===== config.mk =====
export PLATFORM = asap7
export DESIGN_NAME = alu_mc
export DESIGN_NICKNAME = d
export VERILOG_FILES = /design/src/rtl/alu_mc.sv
export SDC_FILE = /design/constraint.sdc
export NUM_CORES = 1
export LEC_CHECK = 0
export BUFFER_PORTS_ARGS = -buffer_cell BUFx2_ASAP7_75t_R
export CAP_MARGIN = 0
export CORE_ASPECT_RATIO = 0.8
export CORE_UTILIZATION = 35
export CORNER = TC
export CTS_CLUSTER_SIZE = 10
export DETAILED_ROUTE_END_ITERATION = 16
export PLACE_DENSITY = 0.54
export SKIP_LAST_GASP = 1
export SYNTH_ARGS = -nofsm -noshare
export SYNTH_HDL_FRONTEND = slang
export SYNTH_SLANG_ARGS = --single-unit

===== constraint.sdc =====
# times in ps, capacitances in fF
create_clock -name clk -period 1420 [get_ports clk]
set_input_delay 426 -clock clk [delete_from_list [all_inputs] [get_ports clk]]
set_output_delay 426 -clock clk [all_outputs]
set_load 5 [all_outputs]

===== src/rtl/alu_mc.sv =====
// alu_mc: handshaked ALU with registered single-cycle ops and iterative shift-add MUL / restoring DIVU
module alu_mc #(
  parameter int WIDTH = 8
) (
  input  logic             clk,
  input  logic             rst,
  input  logic             in_valid,
  output logic             in_ready,
  input  logic [WIDTH-1:0] in1,
  input  logic [WIDTH-1:0] in2,
  input  logic [3:0]       alu_op,
  output logic             out_valid,
  input  logic             out_ready,
  output logic [WIDTH-1:0] out,
  output logic [WIDTH-1:0] out_hi,
  output logic [3:0]       flags
);
  localparam int SW = $clog2(WIDTH);
  typedef enum logic [1:0] {IDLE, BUSY, DONE} state_t;
  state_t st, st_n;
  logic [3:0] op;
  logic [SW:0] cnt;
  logic [WIDTH-1:0] hi, lo, m;
  logic [WIDTH:0] sum, dif, madd, shd, trial;
  logic [WIDTH-1:0] r, hi_n, lo_n;
  logic [SW-1:0] sh;
  logic c, v, is_long, is_mul, ge;
  assign in_ready = st == IDLE;
  assign out_valid = st == DONE;
  assign is_long = alu_op == 4'd8 || alu_op == 4'd9;
  assign is_mul = op == 4'd8;
  assign sh = in2[SW-1:0];
  always_comb begin
    sum = {1'b0, in1} + {1'b0, in2};
    dif = {1'b0, in1} - {1'b0, in2};
    r = '0;
    c = 1'b0;
    v = 1'b0;
    case (alu_op)
      4'd0: begin
        r = sum[WIDTH-1:0];
        c = sum[WIDTH];
        v = (in1[WIDTH-1] == in2[WIDTH-1]) && (r[WIDTH-1] != in1[WIDTH-1]);
      end
      4'd1: begin
        r = dif[WIDTH-1:0];
        c = dif[WIDTH];
        v = (in1[WIDTH-1] != in2[WIDTH-1]) && (r[WIDTH-1] != in1[WIDTH-1]);
      end
      4'd2: r = in1 & in2;
      4'd3: r = in1 | in2;
      4'd4: r = in1 ^ in2;
      4'd5: r = in1 << sh;
      4'd6: r = in1 >> sh;
      4'd7: r = $signed(in1) >>> sh;
      default: r = '0;
    endcase
  end
  // one iteration: MUL shifts the product right, DIVU shifts the quotient in from the right
  always_comb begin
    madd = {1'b0, hi} + (lo[0] ? {1'b0, m} : '0);
    shd = {hi, lo[WIDTH-1]};
    trial = shd - {1'b0, m};
    ge = !trial[WIDTH];
    hi_n = is_mul ? madd[WIDTH:1] : (ge ? trial[WIDTH-1:0] : shd[WIDTH-1:0]);
    lo_n = is_mul ? {madd[0], lo[WIDTH-1:1]} : {lo[WIDTH-2:0], ge};
  end
  always_comb begin
    st_n = st;
    case (st)
      IDLE: st_n = in_valid ? (is_long ? BUSY : DONE) : IDLE;
      BUSY: st_n = cnt == 1 ? DONE : BUSY;
      DONE: st_n = out_ready ? IDLE : DONE;
      default: st_n = IDLE;
    endcase
  end
  always_ff @(posedge clk) begin
    if (rst) begin
      st <= IDLE;
      op <= '0;
      cnt <= '0;
      hi <= '0;
      lo <= '0;
      m <= '0;
      out <= '0;
      out_hi <= '0;
      flags <= '0;
    end else begin
      st <= st_n;
      if (st == IDLE && in_valid) begin
        op <= alu_op;
        cnt <= (SW+1)'(WIDTH);
        hi <= '0;
        lo <= alu_op == 4'd8 ? in2 : in1;
        m <= alu_op == 4'd8 ? in1 : in2;
        if (!is_long) begin
          out <= r;
          out_hi <= '0;
          flags <= {r == '0, r[WIDTH-1], c, v};
        end
      end
      if (st == BUSY) begin
        hi <= hi_n;
        lo <= lo_n;
        cnt <= cnt - 1'b1;
        if (cnt == 1) begin
          out <= lo_n;
          out_hi <= hi_n;
          flags <= {lo_n == '0, lo_n[WIDTH-1], is_mul && hi_n != '0, is_mul ? hi_n != '0 : m == '0};
        end
      end
    end
  end
endmodule


==> impl_metrics.env, run 1 <==
export IMPL_status="finished clean"
export IMPL_hold_path_class="register to register"
export IMPL_arrival_ps=907
export IMPL_fin_nets=768
export IMPL_grt_overflow_total=0
export IMPL_grt_pass1_vias=6157
export IMPL_fin_tns_setup_ps=0
export IMPL_crit_cells=14
export IMPL_critPathRequiredTime_ps=1466
export IMPL_timing_rr_start="m[0]$_SDFFE_PP0P_"
export IMPL_synth_comb_area_leader="compound AO/OA/AOI/OAI gates"
export IMPL_grt_setup_unrepaired="no"
export IMPL_netlist_top_cells_count="INVx1, NAND2x1, DFFHQNx1"
export IMPL_relSlewSlack_pct=40.6
export IMPL_dieArea_sq_um=308
export IMPL_syn2layout_area_growth_pct=4.00
export IMPL_fillers=1185
export IMPL_cts_sinks=54
export IMPL_synthArstFlopShare_pct=0
export IMPL_totalPowerFinal_w=0.000141
export IMPL_fin_skew_ps=5.00
export IMPL_path_clk_slew_ps=32
export IMPL_crit_start="in2[0]"
export IMPL_tritoncts="built"
export IMPL_via_per_inst=8.49
export IMPL_instances_no_fill=841
export IMPL_synthCells=740
export IMPL_endpoint_kind="register"
export IMPL_wl_m4_um=240
export IMPL_synthMostInstantiatedCell="INVx1"
export IMPL_cp_top_family="adder cells"
export IMPL_die_y_um=15.9
export IMPL_synth_top_area_share_pct=18.6
export IMPL_drt_iter0_markers=247
export IMPL_initial_utilization_pct=35.5
export IMPL_critPathMaxStageDelay_ps=58
export IMPL_clock_fmax_mhz=1160
export IMPL_synthSimpleGateAreaFrac_pct=28.0
export IMPL_r2r_setup_slack_ps=907
export IMPL_grt_pass1_wl_um=3350
export IMPL_ctsResizeCount=0
export IMPL_netlist_top_cells_area="DFFHQNx1, NAND2x1, OA211x2, AND2x2, AO21x1"
export IMPL_setup_viol=0
export IMPL_synth_distinct_cells=44
export IMPL_die_w_um=19.4
export IMPL_clock_path_buffers=2
export IMPL_synth_main_ff_cell="DFFHQNx1"
export IMPL_ys_ff_latch=54
export IMPL_p_per_area_nw_per_um2=1600
export IMPL_leakagePower_nw=73.2
export IMPL_clk_latency_ps=62
export IMPL_place_worst_setup_slack_ps=496
export IMPL_routabilityCongestion=0.612
export IMPL_setup_ws_ps=559
export IMPL_worstSetupEndpoint="out[6]$_SDFF_PP0_"
export IMPL_finalCritPeriodShare_pct=60.7
export IMPL_drv_slew=0
export IMPL_synth_top_area_cell="DFFHQNx1"
export IMPL_cts_hold_buf=0
export IMPL_crit_buf_inv=1
export IMPL_hpwl_um=1700
export IMPL_drive_above_1_share_pct=34.0
export IMPL_synth_adder_area_share_pct=5.32
export IMPL_regArea_sq_um=15.7
export IMPL_grtUsageTotal_pct=8.51
export IMPL_wire_per_inst_um=2.63
export IMPL_numCtsBuffers=5
export IMPL_synthesis_nets=770
export IMPL_worst_pin_slew_ps=190
export IMPL_critPathSlowestCell="BUFx2"
export IMPL_fp_coreArea_sq_um=239
export IMPL_num_antenna_cells=0
export IMPL_wl_um=2210
export IMPL_htree_levels=2
export IMPL_vias=7137
export IMPL_drc_errors=0
export IMPL_synth_xor_area_share_pct=5.70
export IMPL_grt_max_degree=48
export IMPL_row_count=51
export IMPL_reg2reg_to="flags[1]$_SDFF_PP0_"
export IMPL_hold_worst_slack_ps=66.3
export IMPL_path_max_fanout=29
export IMPL_path_common_cell="MAJx2"
export IMPL_hold_violations=0
export IMPL_dp_cells=833
export IMPL_crit_chain="BUFx2 -> AND2x2 -> FAx1 -> MAJx2 -> MAJx2 -> MAJx2 -> MAJx2 -> FAx1 -> OA222x2 -> OA211x2 -> OA211x2 -> OA21x2 -> OA21x2 -> AOI211x1"
export IMPL_wl_m3_um=969
export IMPL_yosysSeqAreaShare_pct=18.6
export IMPL_ys_warn_count=1
export IMPL_ir_worst_vdd_mv=0.582
export IMPL_crit_type="primary input to register"
export IMPL_drv_cap=0
export IMPL_ctsRootBufferMaster="BUFx4"
export IMPL_r2r_cells=11
export IMPL_cts_setup_buffers=0
export IMPL_portBuffers=45
export IMPL_startpoint_type="primary input"
export IMPL_fin_crit_ps=861
export IMPL_ant_nets=0
export IMPL_synth_compound_area_share_pct=33.1
export IMPL_wl_m2_um=973
export IMPL_syn_avg_cell_area_sq_um=0.114
export IMPL_pin_count=46
export IMPL_syn_cell_area_sq_um=84.7
export IMPL_multi_input_area_sq_um=61.0
export IMPL_drt_pass1_iter_count=4
cells by family after synthesis:
logic type / count (synthesis)
xor+xnor: 30
buf+inv: 140
fa+ha+maj: 31
compound gates: 227
simple gates: 258
flops: 54
where the power goes:
group	switching (W)	internal (W)	leakage, nW
combinational	0.0000317	0.0000263	59.5
clock	0.0000156	0.0000152	1.60
sequential	0.00000404	0.0000480	12.0
total	0.0000514	0.0000895	73.2
worst min-delay path by stage:
stage / from / end / slack [ps] / cells past startpoint
5_1_grt: out_hi[0]$_SDFF_PP0_ / out_hi[0]$_SDFF_PP0_ / 71 / 3
6_report: out_hi[1]$_SDFF_PP0_ / out_hi[1]$_SDFF_PP0_ / 66 / 3
2_1_floorplan: cnt[1]$_SDFFE_PP0P_ / cnt[1]$_SDFFE_PP0P_ / 66 / 2
3_3_place_gp: out_hi[1]$_SDFF_PP0_ / out_hi[1]$_SDFF_PP0_ / 66 / 3
4_1_cts: out_hi[0]$_SDFF_PP0_ / out_hi[0]$_SDFF_PP0_ / 67 / 3
3_5_place_dp: out_hi[1]$_SDFF_PP0_ / out_hi[1]$_SDFF_PP0_ / 68 / 3
through the flow:
step	utilization, %	area (sq um)
finish	36.9	88.0
global route	36.9	88.0
CTS	36.9	88.0
detailed placement	36.4	86.9
global placement	36.4	86.9
floorplan	-	84.7
cells in the final DEF (no fill, tap or decap), types with 23 or more instances in the layout:
master	Yosys	layout
AND2x2	45	45
BUFx2	52	45
OA21x2	23	23
INVx1	84	84
AO21x1	45	45
MAJx2	25	25
OA211x2	49	49
NOR2x1	34	34
OR3x1	42	42
NAND2x1	69	69
DFFHQNx1	54	54
worst register-to-register path: cells and delay by family, from the launching register on:
kind,cells,stage delay [ps]
AND/OR/NAND/NOR,4,184
AO/OA/AOI/OAI,5,181
flip-flops,1,76
adder cells (fa/ha/maj),1,38
buffers and inverters,1,33
area by class of cell:
cell class	count	share of cell area [%]
clock inverters	1	0.132
flip-flops and latches	54	17.9
repair buffers	47	3.92
multi-input cells	546	69.3
well taps	102	3.38
clock buffers	7	1.21
inverters	84	4.17
sequential cells by signal (all words and copies together), names as in the netlist:
signal	count
op	4
m	8
out	8
st	2
cnt	4
flags	4
hi	8
out_hi	8
lo	8
metal layers:
metal | up-vias | GRT usage (%) | part of all wire [%]
M1 | 2652 | - | -
M2 | 4000 | 22.4 | 44
M3 | 463 | 15.5 | 44
M4 | 22 | 2.43 | 11
M5 | 0 | 0.978 | 1.1
M6 | 0 | 0 | 0
M7 | - | 0 | 0
Note: power is estimated with default switching activity, not from simulation.
==> inputs of run 2 (changes only) <==
PLACE_DENSITY = 0.56   (was 0.54)
clock period = 707 ps   (was 1420 ps; I/O delays follow)
==> impl_metrics.env, run 2 (synthesis gave the netlist of run 1 again) <==
export IMPL_status="finished clean"
export IMPL_design_area_sq_um=88.0
export IMPL_die_w_um=19.4
export IMPL_crit_buf_inv=2
export IMPL_wl_m3_um=932
export IMPL_cts_sinks=54
export IMPL_p_per_area_nw_per_um2=3090
export IMPL_dieArea_sq_um=308
export IMPL_most_common_layout_cells="INVx1, NAND2x1, DFFHQNx1, OA211x2"
export IMPL_drt_pass1_iter_count=4
export IMPL_ctsRootBufferMaster="BUFx4"
export IMPL_ant_nets=0
export IMPL_fp_coreArea_sq_um=239
export IMPL_finalCritPeriodShare_pct=86.3
export IMPL_fin_nets=772
export IMPL_intPower_w=0.000169
export IMPL_setup_viol=0
export IMPL_grt_max_degree=47
export IMPL_drv_slew=0
export IMPL_grt_setup_unrepaired="no"
export IMPL_drv_cap=0
export IMPL_grt_overflow_total=0
export IMPL_dpl_cell_area_sq_um=87.2
export IMPL_ir_worst_vdd_mv=0.868
export IMPL_path_max_fanout=6
export IMPL_htree_levels=2
export IMPL_switching_power_w=0.000103
export IMPL_pin_count=46
export IMPL_finish_utilization_pct=36.9
export IMPL_startpoint_type="primary input"
export IMPL_tritoncts="built"
export IMPL_fin_tns_setup_ps=0
export IMPL_fin_crit_ps=610
export IMPL_wire_per_inst_um=2.58
export IMPL_pwr_share_clk_pct=18.8
export IMPL_initial_utilization_pct=35.5
export IMPL_hpwl_um=1660
export IMPL_grt_pass1_wl_um=3280
export IMPL_relSlewSlack_pct=46.0
export IMPL_grtUsageTotal_pct=8.38
export IMPL_cts_setup_buffers=0
export IMPL_arrival_ps=657
export IMPL_clock_fmax_mhz=1640
export IMPL_leakagePower_nw=73.1
export IMPL_path_common_cell="MAJx2"
export IMPL_cts_hold_buf=0
export IMPL_portBuffers=45
export IMPL_die_y_um=15.9
export IMPL_critPathSlowestCell="FAx1"
export IMPL_endpoint_kind="register"
export IMPL_wl_um=2180
export IMPL_grt_pass1_vias=5894
export IMPL_hold_violations=0
export IMPL_crit_type="primary input to register"
export IMPL_hold_path_class="register to register"
export IMPL_vias=7095
export IMPL_final_common_cell="INVx1"
export IMPL_combPwrFrac_pct=42.9
export IMPL_ctsResizeCount=0
export IMPL_via_per_inst=8.41
export IMPL_clk_latency_ps=64
export IMPL_num_antenna_cells=0
export IMPL_drc_errors=0
export IMPL_drive_above_1_share_pct=34.2
export IMPL_wl_m2_um=969
export IMPL_crit_chain="BUFx2 -> INVx1 -> FAx1 -> MAJx2 -> MAJx2 -> MAJx2 -> MAJx2 -> FAx1 -> OA222x2 -> OA211x2 -> OA211x2 -> OA21x2 -> OA21x2 -> AOI211x1"
export IMPL_p_seq_share_pct=38.3
export IMPL_drt_iter0_markers=244
export IMPL_fin_skew_ps=5.04
export IMPL_cp_top_family="adder cells"
export IMPL_clock_path_buffers=2
export IMPL_routabilityCongestion=0.656
export IMPL_switching_share_pct=37.8
export IMPL_worst_pin_slew_ps=173
export IMPL_critPathMaxStageDelay_ps=56
export IMPL_syn2layout_area_growth_pct=4.00
export IMPL_row_count=51
export IMPL_path_clk_slew_ps=32
export IMPL_critPathRequiredTime_ps=753
export IMPL_wl_m4_um=245
export IMPL_numCtsBuffers=5
-- run 2: worst reg2reg max path, stage delays in order (launching register included) --
cell	delay [ps]
DFFHQNx1	73
INVx1	30
AND2x2	31
FAx1	40
AO21x1	34
AO221x1	37
AO22x1	44
AND3x1	42
AND5x1	46
AOI211x1	22
OR5x1	61
OA211x2	42
-- run 2: metrics by stage --
stage	hold WS (ps)	std cells	power [W]	worst slack (ps)
2_1_floorplan	66.5	740	0.000208	53.2
3_3_place_gp	66.0	837	0.000225	38.9
3_5_place_dp	66.9	837	0.000225	30.9
4_1_cts	66.2	844	0.000272	99.4
5_1_grt	69.8	844	0.000281	89.4
6_report	65.6	844	0.000272	96.7
-- run 2: power groups by stage --
| stage | combinational (W) | clock, W | sequential, W |
|---|---|---|---|
| after global placement | 0.000117 | 0 | 0.000108 |
| final | 0.000117 | 0.0000513 | 0.000104 |
| after detailed placement | 0.000116 | 0 | 0.000108 |
| after CTS | 0.000116 | 0.0000515 | 0.000104 |
| after floorplan | 0.000105 | 0 | 0.000104 |
| after global routing | 0.000122 | 0.0000541 | 0.000105 |
-- run 2: per-layer routing --
layer | share of wire, % | global-route usage [%]
M5 | 1.2 | 1.15
M4 | 11 | 2.08
M2 | 45 | 22.6
M7 | 0 | 0
M6 | 0 | 0
M3 | 43 | 14.8
-- run 2: final timing paths --
check | from | end | slack, ps | depth (start not counted)
hold / removal | out_hi[3]$_SDFF_PP0_ | out_hi[3]$_SDFF_PP0_ | 66 | 3
setup / recovery | in1[1] | out[6]$_SDFF_PP0_ | 97 | 14
setup reg to reg | m[0]$_SDFFE_PP0P_ | flags[1]$_SDFF_PP0_ | 205 | 11
hold reg to reg | out_hi[3]$_SDFF_PP0_ | out_hi[3]$_SDFF_PP0_ | 66 | 3
-- run 2: area by class of cell --
| type | count | area (sq um) |
|---|---|---|
| multi-input combinational | 546 | 61.0 |
| clock inverter | 1 | 0.117 |
| sequential | 54 | 15.7 |
| inverter | 84 | 3.67 |
| fill | 1220 | 151 |
| tap | 102 | 2.97 |
| clock buffer | 6 | 0.714 |
| timing repair buffer | 51 | 3.81 |
